<file path="config.mk">
export PLATFORM = asap7
export DESIGN_NAME = tdp_burst_master
export DESIGN_NICKNAME = d
export VERILOG_FILES = /design/src/rtl/tdp_pkg.sv /design/src/rtl/tdp_burst_obuf.sv /design/src/rtl/tdp_burst_master.sv
export SDC_FILE = /design/constraint.sdc
export NUM_CORES = 1
export LEC_CHECK = 0
export BUFFER_PORTS_ARGS = -buffer_cell BUFx2_ASAP7_75t_R
export CAP_MARGIN = 20
export CORE_ASPECT_RATIO = 1.5
export CORE_MARGIN = 2.5
export CORE_UTILIZATION = 54
export CORNER = WC
export CTS_CLUSTER_DIAMETER = 10
export CTS_CLUSTER_SIZE = 16
export DETAILED_ROUTE_END_ITERATION = 8
export GPL_TIMING_DRIVEN = 0
export PLACE_DENSITY_LB_ADDON = 0.3
export SETUP_SLACK_MARGIN = 30.0
export SLEW_MARGIN = 40
export SYNTH_ARGS = -nofsm -noshare
export SYNTH_HDL_FRONTEND = slang
export SYNTH_HIERARCHICAL = 1
export SYNTH_MINIMUM_KEEP_SIZE = 0
export SYNTH_SLANG_ARGS = --single-unit
</file>
<file path="constraint.sdc">
# times in ps, capacitances in fF
create_clock -name clk -period 780 [get_ports clk]
set_input_delay 156 -clock clk [delete_from_list [all_inputs] [get_ports clk]]
set_output_delay 156 -clock clk [all_outputs]
set_load 2 [all_outputs]
</file>
<file path="src/rtl/tdp_pkg.sv">
// tdp_pkg: types shared by tdp_burst_master and its output buffer.
//   - Default-width payload structs for the command, request and output streams.
//   - FSM state enum of the burst master. StWrAck is only reachable when
//     TDP_BURST_MASTER_WR_ACK_EN is defined.
package tdp_pkg;

  localparam int unsigned TDP_W_DATA = 16;
  localparam int unsigned TDP_W_ADDR = 16;
  localparam int unsigned TDP_W_LEN  = 8;

  typedef enum logic [2:0] {
    StIdle,
    StRdIssue,
    StWrIssue,
    StDrain,
    StWrAck
  } tdp_state_e;

  typedef struct packed {
    logic                  ctrl;  // 1 = write, 0 = read
    logic [TDP_W_DATA-1:0] data;
    logic [TDP_W_ADDR-1:0] addr;
  } tdp_req_t;

  typedef struct packed {
    logic                  wr;
    logic [TDP_W_LEN-1:0]  len;   // words - 1
    logic [TDP_W_ADDR-1:0] addr;
  } tdp_cmd_t;

  typedef struct packed {
    logic                  eot;
    logic [TDP_W_DATA-1:0] data;
  } tdp_dout_t;

endpackage

</file>
<file path="src/rtl/tdp_burst_obuf.sv">
// tdp_burst_obuf: one-entry registered valid/ready buffer that tags each word with
// an end-of-transaction flag. Sustains one word per cycle with one cycle latency.
// Ports:
//   clk, rst                    clock, synchronous active-high reset (drops the entry)
//   in_valid/in_ready/in_data   incoming read-data stream
//   in_eot                      eot flag captured together with in_data
//   out_valid/out_ready         outgoing stream handshake
//   out_data                    {eot, data}
module tdp_burst_obuf
  import tdp_pkg::*;
#(
  parameter int unsigned W_DATA = 16
) (
  input  logic              clk,
  input  logic              rst,
  input  logic              in_valid,
  output logic              in_ready,
  input  logic [W_DATA-1:0] in_data,
  input  logic              in_eot,
  output logic              out_valid,
  input  logic              out_ready,
  output logic [W_DATA:0]   out_data
);

  logic            valid_q;
  logic [W_DATA:0] data_q;

  // Accept a new word whenever the slot is empty or is being drained this cycle.
  assign in_ready  = !valid_q || out_ready;
  assign out_valid = valid_q;
  assign out_data  = data_q;

  always_ff @(posedge clk) begin
    if (rst) begin
      valid_q <= 1'b0;
      data_q  <= '0;
    end else if (in_valid && in_ready) begin
      valid_q <= 1'b1;
      data_q  <= {in_eot, in_data};
    end else if (out_ready) begin
      valid_q <= 1'b0;
    end
  end

endmodule

</file>
<file path="src/rtl/tdp_burst_master.sv">
// tdp_burst_master: turns {wr, len, addr} burst commands into single-word requests
// for one TDP RAM port and forwards read data downstream with an eot flag.
// Optional feature macro: TDP_BURST_MASTER_WR_ACK_EN adds the wr_ack stream
// (word count len+1) and the StWrAck state after each write burst.
// Ports:
//   clk, rst                       clock, synchronous active-high reset
//   cmd_valid/cmd_ready/cmd        burst command {wr, len, addr}
//   din_valid/din_ready/din        write data, consumed only by write requests
//   req_valid/req_ready/req        RAM request {ctrl, data, addr}, ctrl=1 write
//   rd_data_valid/_ready/rd_data   read data from the RAM port
//   wr_ack_valid/_ready/wr_ack     write burst completion (macro only)
//   dout_valid/dout_ready/dout     read results {eot, data}
module tdp_burst_master
  import tdp_pkg::*;
#(
  parameter int unsigned W_DATA    = 16,
  parameter int unsigned W_ADDR    = 16,
  parameter int unsigned W_LEN     = 8,
  parameter int unsigned MAX_OUTST = 4
) (
  input  logic                     clk,
  input  logic                     rst,
  input  logic                     cmd_valid,
  output logic                     cmd_ready,
  input  logic [W_LEN+W_ADDR:0]    cmd,
  input  logic                     din_valid,
  output logic                     din_ready,
  input  logic [W_DATA-1:0]        din,
  output logic                     req_valid,
  input  logic                     req_ready,
  output logic [W_DATA+W_ADDR:0]   req,
  input  logic                     rd_data_valid,
  output logic                     rd_data_ready,
  input  logic [W_DATA-1:0]        rd_data,
`ifdef TDP_BURST_MASTER_WR_ACK_EN
  output logic                     wr_ack_valid,
  input  logic                     wr_ack_ready,
  output logic [W_LEN:0]           wr_ack,
`endif
  output logic                     dout_valid,
  input  logic                     dout_ready,
  output logic [W_DATA:0]          dout
);

  localparam int unsigned W_OUTST = $clog2(MAX_OUTST + 1);
  localparam int unsigned W_CNT   = W_LEN + 1;

  typedef struct packed {
    logic              wr;
    logic [W_LEN-1:0]  len;
    logic [W_ADDR-1:0] addr;
  } cmd_t;

  typedef struct packed {
    logic              ctrl;
    logic [W_DATA-1:0] data;
    logic [W_ADDR-1:0] addr;
  } req_t;

  tdp_state_e         state_q, state_d;
  logic [W_ADDR-1:0]  addr_q, addr_d;
  logic [W_LEN-1:0]   len_q, len_d;
  logic [W_LEN-1:0]   issue_cnt_q, issue_cnt_d;
  logic [W_LEN-1:0]   resp_cnt_q, resp_cnt_d;
  logic [W_OUTST-1:0] outst_q, outst_d;

  cmd_t cmd_s;
  req_t req_s;
  logic req_hs, rd_hs, issue_rd, eot;

  assign cmd_s    = cmd;
  assign req      = req_s;
  assign req_hs   = req_valid && req_ready;
  assign rd_hs    = rd_data_valid && rd_data_ready;
  assign issue_rd = req_hs && (state_q == StRdIssue);
  assign eot      = (resp_cnt_q == len_q);

`ifdef TDP_BURST_MASTER_WR_ACK_EN
  assign wr_ack = W_CNT'(len_q) + W_CNT'(1);
`endif

  // Handshake outputs, decoded from the current state only.
  always_comb begin
    cmd_ready  = 1'b0;
    din_ready  = 1'b0;
    req_valid  = 1'b0;
    req_s.ctrl = 1'b0;
    req_s.data = '0;
    // Request address wraps silently modulo 2^W_ADDR.
    req_s.addr = addr_q + W_ADDR'(issue_cnt_q);
`ifdef TDP_BURST_MASTER_WR_ACK_EN
    wr_ack_valid = 1'b0;
`endif
    unique case (state_q)
      StIdle:    cmd_ready = 1'b1;
      StRdIssue: req_valid = (outst_q < W_OUTST'(MAX_OUTST));
      StWrIssue: begin
        req_valid  = din_valid;
        din_ready  = req_ready;
        req_s.ctrl = 1'b1;
        req_s.data = din;
      end
`ifdef TDP_BURST_MASTER_WR_ACK_EN
      StWrAck:   wr_ack_valid = 1'b1;
`endif
      default: ;
    endcase
  end

  always_comb begin
    state_d     = state_q;
    addr_d      = addr_q;
    len_d       = len_q;
    issue_cnt_d = issue_cnt_q;
    resp_cnt_d  = resp_cnt_q;
    outst_d     = outst_q;
    unique case (state_q)
      StIdle: begin
        if (cmd_valid) begin
          addr_d      = cmd_s.addr;
          len_d       = cmd_s.len;
          issue_cnt_d = '0;
          resp_cnt_d  = '0;
          state_d     = cmd_s.wr ? StWrIssue : StRdIssue;
        end
      end
      StRdIssue: begin
        if (rd_hs) resp_cnt_d = resp_cnt_q + W_LEN'(1);
        if (req_hs) begin
          issue_cnt_d = issue_cnt_q + W_LEN'(1);
          if (issue_cnt_q == len_q) state_d = StDrain;
        end
      end
      StWrIssue: begin
        if (req_hs) begin
          issue_cnt_d = issue_cnt_q + W_LEN'(1);
`ifdef TDP_BURST_MASTER_WR_ACK_EN
          if (issue_cnt_q == len_q) state_d = StWrAck;
`else
          if (issue_cnt_q == len_q) state_d = StIdle;
`endif
        end
      end
      StDrain: begin
        // Leave as the eot word enters the output buffer.
        if (rd_hs) begin
          resp_cnt_d = resp_cnt_q + W_LEN'(1);
          if (eot) state_d = StIdle;
        end
      end
`ifdef TDP_BURST_MASTER_WR_ACK_EN
      StWrAck: begin
        if (wr_ack_ready) state_d = StIdle;
      end
`endif
      default: state_d = StIdle;
    endcase

    // Simultaneous issue and response cancel out.
    if (issue_rd && !rd_hs) begin
      outst_d = outst_q + W_OUTST'(1);
    end else if (!issue_rd && rd_hs) begin
      outst_d = outst_q - W_OUTST'(1);
    end
  end

  always_ff @(posedge clk) begin
    if (rst) begin
      state_q     <= StIdle;
      addr_q      <= '0;
      len_q       <= '0;
      issue_cnt_q <= '0;
      resp_cnt_q  <= '0;
      outst_q     <= '0;
    end else begin
      state_q     <= state_d;
      addr_q      <= addr_d;
      len_q       <= len_d;
      issue_cnt_q <= issue_cnt_d;
      resp_cnt_q  <= resp_cnt_d;
      outst_q     <= outst_d;
    end
  end

  tdp_burst_obuf #(
    .W_DATA(W_DATA)
  ) u_obuf (
    .clk      (clk),
    .rst      (rst),
    .in_valid (rd_data_valid),
    .in_ready (rd_data_ready),
    .in_data  (rd_data),
    .in_eot   (eot),
    .out_valid(dout_valid),
    .out_ready(dout_ready),
    .out_data (dout)
  );

`ifndef SYNTHESIS
  // A response word with no read in flight is a RAM-side protocol error.
  always_ff @(posedge clk) begin
    if (!rst && rd_hs) begin
      assert ((state_q == StRdIssue || state_q == StDrain) && outst_q != '0)
        else $error("tdp_burst_master: unexpected rd_data word");
    end
  end
`endif

endmodule

</file>
==> reports/qor.yml, run 1 <==
status: "finished, violations left"
failed_checks: "setup timing"
grt_max_degree: 11
powerDensity_mw_per_mm2: 4144
switchingPower_mw: 0.09410
coreArea_um2: 99.73
fmax_mhz: 1248
grt_pass1_wl_um: 2013
syn_area_per_cell_um2: 0.1292
finalHoldViolations: 0
regArea_um2: 18.37
overflow: 0
cts_buffers: 9
cts_hold_buf: 0
ys_seq_area_frac: 0.3299
vdd_ir_drop_max_uv: 1141
num-nets-final: 636
drtAntennaViolNets: 0
end_kind: "primary output"
avgViaCountPerCell: 6.189
grt_pass1_vias: 4079
async_flop_share: 0
placed_cell_area_um2: 66.91
synthFlopType: "DFFHQNx1"
dr_wl_m4_um: 129
ys_seq_elements: 63
synthTopCellsByArea: "DFFHQNx1, OA211x2, NAND2x1"
row_count: 45
maxSlewViolCount: 0
crit_path_max_fanout: 7
critical_path_class: "flop to primary output"
rrSetupSlack_ps: 275
post-route-period-util: 1.027
fin_crit_ps: 801.3
htreeDepth: 3
netlist_instances: 431
fin_skew_ps: 6.631
cts_tree: "done"
arrival_ps: 645
fp.dieW_um: 13.29
ios: 119
leakagePower_nw: 932.4
start_kind: "flop"
slew_headroom: 0.6653
grt_usage: 0.06766
multi_input_area_um2: 29.60
gp_congestion: 0.5558
clock_path_buffers: 2
drive_gt1_frac: 0.6035
tns_ps: -29.68
clk_pin_slew_ps: 33
rsz0062_at_grt: "yes"
clock-sinks: 63
p_int_mw: 0.1954
tightest_slew_ps: 107.1
initial_core_util: 0.5583
area_growth_pct: 25.87
drc: 0
syn_nets: 497
combPwrFrac: 0.438
timing.final.ws_setup_ps: -21.32
synth.distinct_cells: 32
vias: 4116
netlist_area_um2: 55.68
portBuffers: 118
synth-warning-count: 33
p_total_mw: 0.2904
drv_cap: 0
die_y_um: 17.44
p_clk_frac: 0.204
clk_latency_ps: 90
hpwl_um: 1069
swShare: 0.3240
wl_per_cell_um: 1.968
first_iter_violations: 90
n_fill_cell: 546
seqPwrFrac: 0.358
antenna_cells: 0
required_ps: 624
hold_path_class: "input port to flop"
pre_cts_ws_ps: 23.48
setup_violations: 2
wl_m2_um: 479
firstDrtPassIters: 4
cts_root_buf: "BUFx4"
netlist.area_leader.share: 0.3299
m3WireLength_um: 595
synth_top_area_cell: "DFFHQNx1"
dieArea_um2: 231.8
final_cell_area_um2: 70.09
wl_um: 1309
## cell type report
cell class	instances	area share
plain buffers	72	0.09278
clock buffers	15	0.02559
clock inverters	1	0.001040
inverters	31	0.01935
multi-input cells	265	0.4223
flip-flops and latches	63	0.2621
well taps	90	0.03745
repair buffers	128	0.1394
## power by group through the flow
stage	logic, mW	registers (mW)	clock network [mW]
6_report	0.127	0.104	0.0591
4_1_cts	0.128	0.104	0.0596
5_1_grt	0.134	0.105	0.0626
2_1_floorplan	0.0972	0.105	0
3_3_place_gp	0.122	0.107	0
3_5_place_dp	0.124	0.107	0
## registers in the layout (all words and copies together) (netlist names)
| register | cells |
|---|---|
| addr_q | 16 |
| issue_cnt_q | 8 |
| u_obuf/out_data | 17 |
| u_obuf/out_valid | 1 |
| state_q | 2 |
| len_q | 8 |
| resp_cnt_q | 8 |
| outst_q | 3 |
## final timing paths
kind                    startpoint          endpoint  depth (start not counted)
setup / recovery    issue_cnt_q[0]           req[15]                         11
hold / removal                 rst  u_obuf/out_valid                          2
setup reg to reg  u_obuf/out_valid     resp_cnt_q[7]                          8
hold reg to reg     issue_cnt_q[5]    issue_cnt_q[5]                          2
## routing by layer
layer,global-route usage,up-vias
M5,0.03653,2
M2,0.1315,2147
M6,0,0
M1,-,1680
M3,0.1307,214
M4,0.03259,73
M7,0,-
## cells in the final DEF, fill, tap and decap left out, drive strengths merged
cell type,instances
AND2,21
AND3,28
AND4,4
AO21,8
AO22,2
AO221,1
AO31,2
AO32,1
AOI21,2
AOI22,1
BUF,215
DFFHQN,63
FA,2
INV,32
MAJ,6
NAND2,50
NAND3,2
NOR2,2
OA21,4
OA211,46
OA22,3
OAI21,8
OAI22,1
OR2,9
OR3,11
OR4,7
OR5,3
XNOR2,16
XOR2,25
## synth_stat cells, types with 9 or more instances
master	instances
XOR2x2	25
AND3x1	28
INVx1	31
DFFHQNx1	63
BUFx2	52
NAND2x1	50
BUFx6f	15
OR2x2	9
AND2x2	21
OA211x2	46
XNOR2x2	14
OR3x1	11
## per-stage QoR
step / utilization / cells / hold WS (ps)
after floorplan: - / 431 / 98.06
after global placement: 0.6709 / 639 / 100.7
after detailed placement: 0.6709 / 639 / 101.2
after CTS: 0.7006 / 662 / 82.47
after global routing: 0.7028 / 665 / 78.96
final: 0.7028 / 665 / 84.60
## kinds of logic (layout without fill, tap and decap cells)
family | count (synthesis) | count (layout) | synth area share
simple gates | 137 | 137 | 0.2223
buf+inv | 103 | 247 | 0.1396
compound gates | 79 | 79 | 0.1681
xor+xnor | 41 | 41 | 0.1186
fa+ha+maj | 8 | 8 | 0.02147
flops | 63 | 63 | 0.3299
## worst max-delay path, stage by stage (launching register included)
cell	delay, ps
DFFHQNx1	91
BUFx6f	37
NOR2x2	16
FAx1	39
MAJx2	52
MAJx2	44
OA211x2	52
OR2x2	40
BUFx6f	30
OR5x1	75
XOR2x2	54
BUFx6f	25
## timing repair
item                       CTS  global route
setup endpoints to repair    7             7
resized for setup           16             0
pin swaps                   11             5
gates cloned                 0             0
setup buffers                7             3
(Power assumes the default switching activity.)
==> run 2, diff against run 1 <==
Settings changed: BUFFER_PORTS_ARGS -buffer_cell BUFx2_ASAP7_75t_R to default, CORE_UTILIZATION 54 to 60, DONT_BUFFER_PORTS from default to 1.
==> run 2 against run 1 <==
The run still ends with setup timing unresolved; critical path type unchanged; sequential power about the same; sequential cell count unchanged; cell area down 14%.
==> reports/qor.yml, run 2 (synthesis results as in run 1) <==
powerDensity_mw_per_mm2: 4378  # +5.7%
firstDrtPassIters: 4  # unchanged
leakagePower_nw: 756.2  # -19%
post-route-period-util: 1.017  # -0.009847
vias: 3601  # -13%
fmax_mhz: 1260  # +0.97%
portBuffers: 0  # -100%
wl_per_cell_um: 2.273  # +15%
setup_violations: 1  # -1
drive_gt1_frac: 0.4978  # -0.1057
num-nets-final: 515  # -19%
tightest_slew_ps: 107.3  # +0.1983 ps
cts_tree: "done"
regArea_um2: 18.37  # unchanged
layout_commonest_cell: "DFFHQNx1"
cts_hold_buf: 0  # unchanged
finalNonFillerCells: 538  # -19%
maxSlewViolCount: 0  # unchanged
wl_um: 1223  # -6.6%
final_cell_mix: "DFFHQNx1, BUFx2, NAND2x1, OA211x2, INVx1"
drtAntennaViolNets: 0  # unchanged
vdd_ir_drop_max_uv: 1833  # +61%
row_count: 42  # -6.7%
final_cell_area_um2: 60.43  # -14%
timing.final.ws_setup_ps: -13.64  # +7.681 ps
rsz0062_at_grt: "yes"
overflow: 0  # unchanged
gp_congestion: 0.5448  # -2.0%
antenna_cells: 0  # unchanged
arrival_ps: 638  # -8 ps
multi_input_area_um2: 29.60  # unchanged
cts_root_buf: "BUFx4"
placed_cell_area_um2: 58.13  # -13%
drv_cap: 0  # unchanged
finalHoldViolations: 0  # unchanged
drc: 0  # unchanged
ios: 119  # unchanged
htreeDepth: 3  # unchanged
grt_pass1_wl_um: 1870  # -7.1%
clk_pin_slew_ps: 32  # -2 ps
critical_path_class: "flop to primary output"
final_core_util: 0.6854  # -0.01743
clk_latency_ps: 89  # about the same
initial_core_util: 0.6314  # +0.07311
status: "finished, violations left"
clock_path_buffers: 2  # unchanged
p_total_mw: 0.2646  # -8.9%
pre_cts_ws_ps: 34.89  # +11.41 ps
grt_pass1_vias: 3557  # -13%
grt_usage: 0.06804  # +0.0003752
area_growth_pct: 8.536
coreArea_um2: 88.18  # -12%
fp.dieW_um: 12.87  # -3.2%
fin_skew_ps: 5.771  # -0.8600 ps
largest_register_ffs: 17  # unchanged
start_kind: "flop"
dieArea_um2: 216.1  # -6.8%
failed_checks: "setup timing"
hold_path_class: "input port to flop"
cts_buffers: 9  # unchanged
first_iter_violations: 164  # +82%
fin_crit_ps: 793.6  # -7.681 ps
clock-sinks: 63  # unchanged
dp.cells: 515  # -19%
required_ps: 624  # about the same
n_fill_cell: 459  # -16%
hpwl_um: 1006  # -5.9%
grt_max_degree: 11  # unchanged
end_kind: "primary output"
avgViaCountPerCell: 6.693  # +8.1%
crit_path_max_fanout: 8  # +1
die_y_um: 16.80  # -3.7%
slew_headroom: 0.6647  # about the same
-- run 2: cell types whose count changed in the layout (fill, tap and decap cells not counted) --
cell	change
BUFx10	-2
BUFx2	-115
BUFx4f	+1
BUFx6f	-6
INVx3	+1
-- run 2: path summary, 6_finish.rpt --
kind,startpoint,depth (start not counted),slack (ps),end
setup / recovery,issue_cnt_q[1],10,-14,req[15]
hold / removal,rst,1,50,u_obuf/out_valid
setup reg to reg,u_obuf/out_valid,8,265,resp_cnt_q[7]
hold reg to reg,issue_cnt_q[5],2,101,issue_cnt_q[5]
-- run 2: through the flow --
| stage | TNS, ps | hold WS, ps |
|---|---|---|
| final | -13.64 | 50.46 |
| after global routing | -67.10 | 44.65 |
| after CTS | -48.20 | 48.31 |
| after detailed placement | 0 | 100.1 |
| after global placement | 0 | 99.52 |
| after floorplan | 0 | 98.06 |
-- run 2: what timing repair did --
action,CTS,global route
setup endpoints to repair,7,7
cloned,0,0
pin swaps,11,4
setup buffers,6,1
resized for setup,4,0
-- run 2: final cells by class --
cell class / instances / area share
clock inverters: 2 / 0.002413
flip-flops and latches: 63 / 0.3040
well taps: 84 / 0.04053
plain buffers: 72 / 0.1076
multi-input cells: 265 / 0.4897
clock buffers: 14 / 0.02485
repair buffers: 7 / 0.008444
inverters: 31 / 0.02244
-- run 2: routing by layer --
metal | global-route usage | vias up | routed length [um]
M1 | - | 1438 | -
M2 | 0.1074 | 1863 | 358
M3 | 0.1407 | 211 | 588
M4 | 0.03989 | 89 | 144
M5 | 0.04544 | 0 | 132
M6 | 0 | 0 | 0
M7 | 0 | - | 0
-- run 2: worst max-delay path: stages (launching register included) --
cell and delay [ps]:
DFFHQNx1 78, BUFx3 43, INVx1 27, FAx1 42, MAJx2 52, MAJx2 46, OA211x2 53, OR2x2 39
BUFx6f 28, OR5x1 75, XOR2x2 61
-- run 2: where the power goes --
| group | internal [mW] | switching [mW] |
|---|---|---|
| clock | 0.0268 | 0.0258 |
| combinational | 0.0557 | 0.0518 |
| sequential | 0.0924 | 0.0114 |
| total | 0.175 | 0.0890 |
==> run 3, diff against run 2 <==
Settings changed: CORE_MARGIN 2.5 to 1.2.
==> run 3 against run 2 <==
The run still ends with setup timing unresolved; sequential share of layout area is 0.080 points lower; hold slack got worse by 2.6 ps; maximum frequency grew 1.1%; via count is 2.2% higher; sequential cell count is the same; core utilization decreased by 1.4 points; cell area increased by 0.27%; worst setup slack improved by 8.3 ps; global-route usage increased by 2.1 points; clock-buffer cell count is 1 lower; first-iteration DRC count decreased by 63%; clock skew up 0.85 ps; critical path type unchanged; largest power group unchanged.
==> reports/qor.yml, run 3 (synthesis results as in run 1) <==
fmax_mhz: 1273  # +1.1%
setup_violations: 1  # unchanged
vias: 3682  # +2.2%
post-route-period-util: 1.007  # -0.01067
ios: 119  # unchanged
failed_checks: "setup timing"
critical_path_class: "flop to primary output"
drv_cap: 0  # unchanged
status: "finished, violations left"
crit_start: "issue_cnt_q[0]"
tightest_slew_ps: 103.2  # -4.089 ps
grt_pass1_wl_um: 1678  # -10%
clk_pin_slew_ps: 33  # about the same
largest_register_ffs: 17  # unchanged
slowest_delay_ps: 92  # +14 ps
cts_buffers: 9  # unchanged
leakagePower_nw: 760.3  # +0.53%
antenna_cells: 0  # unchanged
fp.dieW_um: 10.27  # -20%
overflow: 0  # unchanged
layout_commonest_cell: "DFFHQNx1"
crit_path_max_fanout: 6  # -2
worstPathCellList: "BUFx6f -> NOR2x2 -> FAx1 -> MAJx2 -> MAJx2 -> OA211x2 -> OR2x2 -> BUFx6f -> OR5x1 -> XOR2x2"
wl_um: 1079  # -12%
swShare: 0.3365  # about the same
crit_slowest_cell: "DFFHQNx1"
powerDensity_mw_per_mm2: 4364  # -0.31%
timing.rr.start: "u_obuf/out_valid"
arrival_ps: 629  # -8 ps
fin_crit_ps: 785.3  # -8.319 ps
num-nets-final: 516  # +0.19%
cts_hold_buf: 0  # unchanged
timing.final.ws_setup_ps: -5.320  # +8.319 ps
htreeDepth: 3  # unchanged
clock_path_buffers: 2  # unchanged
final_cell_mix: "DFFHQNx1, BUFx2, NAND2x1, OA211x2, INVx1"
clock-sinks: 63  # unchanged
cts_tree: "done"
fin_skew_ps: 6.624  # +0.8525 ps
drc: 0  # unchanged
avgViaCountPerCell: 6.819  # +1.9%
dieArea_um2: 145.7  # -33%
grt_max_degree: 11  # unchanged
switchingPower_mw: 0.08898  # about the same
p_int_mw: 0.1747  # about the same
initial_core_util: 0.6168  # -0.01468
worstPathBufferInverterCount: 2  # -1
dp.cells: 517  # +0.39%
die_y_um: 14.20  # -15%
drtAntennaViolNets: 0  # unchanged
combPwrFrac: 0.407  # about the same
first_iter_violations: 61  # -63%
clk_latency_ps: 90  # about the same
final_core_util: 0.6712  # -0.01416
hp-start: "rst"
end_kind: "primary output"
seqPwrFrac: 0.393  # about the same
portBuffers: 0  # unchanged
slew_headroom: 0.6775  # +0.01278
rsz0062_at_grt: "yes"
firstDrtPassIters: 4  # unchanged
maxSlewViolCount: 0  # unchanged
finalNonFillerCells: 540  # +0.37%
critical-path-top-delay-family: "adder cells"
coreArea_um2: 90.28  # +2.4%
start_kind: "flop"
row_count: 43  # +2.4%
vdd_ir_drop_max_uv: 1772  # -3.3%
area_growth_pct: 8.824
wl_per_cell_um: 1.998  # -12%
hold_path_class: "input port to flop"
hpwl_um: 841.5  # -16%
finalHoldViolations: 0  # unchanged
grt_usage: 0.08923  # +0.02119
required_ps: 624  # about the same
drive_gt1_frac: 0.5000  # +0.002203
cts_root_buf: "BUFx4"
p_clk_frac: 0.200  # about the same
gp_congestion: 0.5463  # +0.28%
tns_ps: -5.320  # +8.319 ps
grt_pass1_vias: 3558  # +0.028%
-- run 3: cell types whose count changed in the layout (fill, tap and decap cells not counted) --
cell / delta
BUFx2: -2
BUFx4f: +2
INVx1: -1
INVx2: +1
-- run 3: final cells by class --
| type | instances | area (um^2) |
|---|---|---|
| Buffer | 72 | 6.503 |
| Sequential cell | 63 | 18.37 |
| Clock buffer | 13 | 1.473 |
| Tap cell | 86 | 2.508 |
| Clock inverter | 2 | 0.1458 |
| Inverter | 31 | 1.371 |
| Multi-Input combinational cell | 265 | 29.60 |
| Fill cell | 466 | 29.68 |
| Timing Repair Buffer | 8 | 0.6269 |
-- run 3: power by group through the flow --
| stage | clock network (mW) | registers (mW) | logic (mW) |
|---|---|---|---|
| after floorplan | 0 | 0.105 | 0.0972 |
| after detailed placement | 0 | 0.107 | 0.106 |
| after CTS | 0.0535 | 0.104 | 0.108 |
| final | 0.0529 | 0.104 | 0.108 |
| after global routing | 0.0559 | 0.105 | 0.113 |
| after global placement | 0 | 0.106 | 0.105 |
-- run 3: worst register-to-register path, delay by kind of cell, from the launching register on --
family	cells	stage delay [ps]
AND/OR/NAND/NOR	5	254
flip-flops	1	99
XOR/XNOR	1	53
AO/OA/AOI/OAI	1	52
buffers and inverters	1	40
-- run 3: layer usage --
layer  global-route usage  wire, um  up-vias
M1                      -         -     1439
M2                 0.1674       376     1952
M3                 0.1809       506      220
M4                0.04019       106       65
M5                0.04927        89        6
M6                      0         0        0
M7                      0         0        -
-- run 3: repair_timing --
item | CTS | global route
gates resized for setup | 5 | 2
pin swaps | 14 | 6
setup buffers | 5 | 3
endpoints found under the setup margin | 7 | 7
-- run 3: worst paths after layout --
check | end | cells past startpoint | slack (ps)
worst max-delay path | req[15] | 10 | -5
worst min-delay path | u_obuf/out_valid | 1 | 48
worst max register to register | resp_cnt_q[7] | 8 | 263
worst min register to register | issue_cnt_q[5] | 2 | 102
-- run 3: metrics by stage --
stage / area (um^2) / setup slack (ps) / power, mW / hold slack, ps
final: 60.59 / -5.320 / 0.2644 / 47.84
after global routing: 60.59 / -24.99 / 0.2734 / 41.70
after CTS: 60.33 / -17.75 / 0.2656 / 45.80
after detailed placement: 58.19 / 48.00 / 0.2131 / 101.2
after global placement: 58.19 / 49.11 / 0.2116 / 101.1
after floorplan: 55.68 / 79.85 / 0.2021 / 98.06
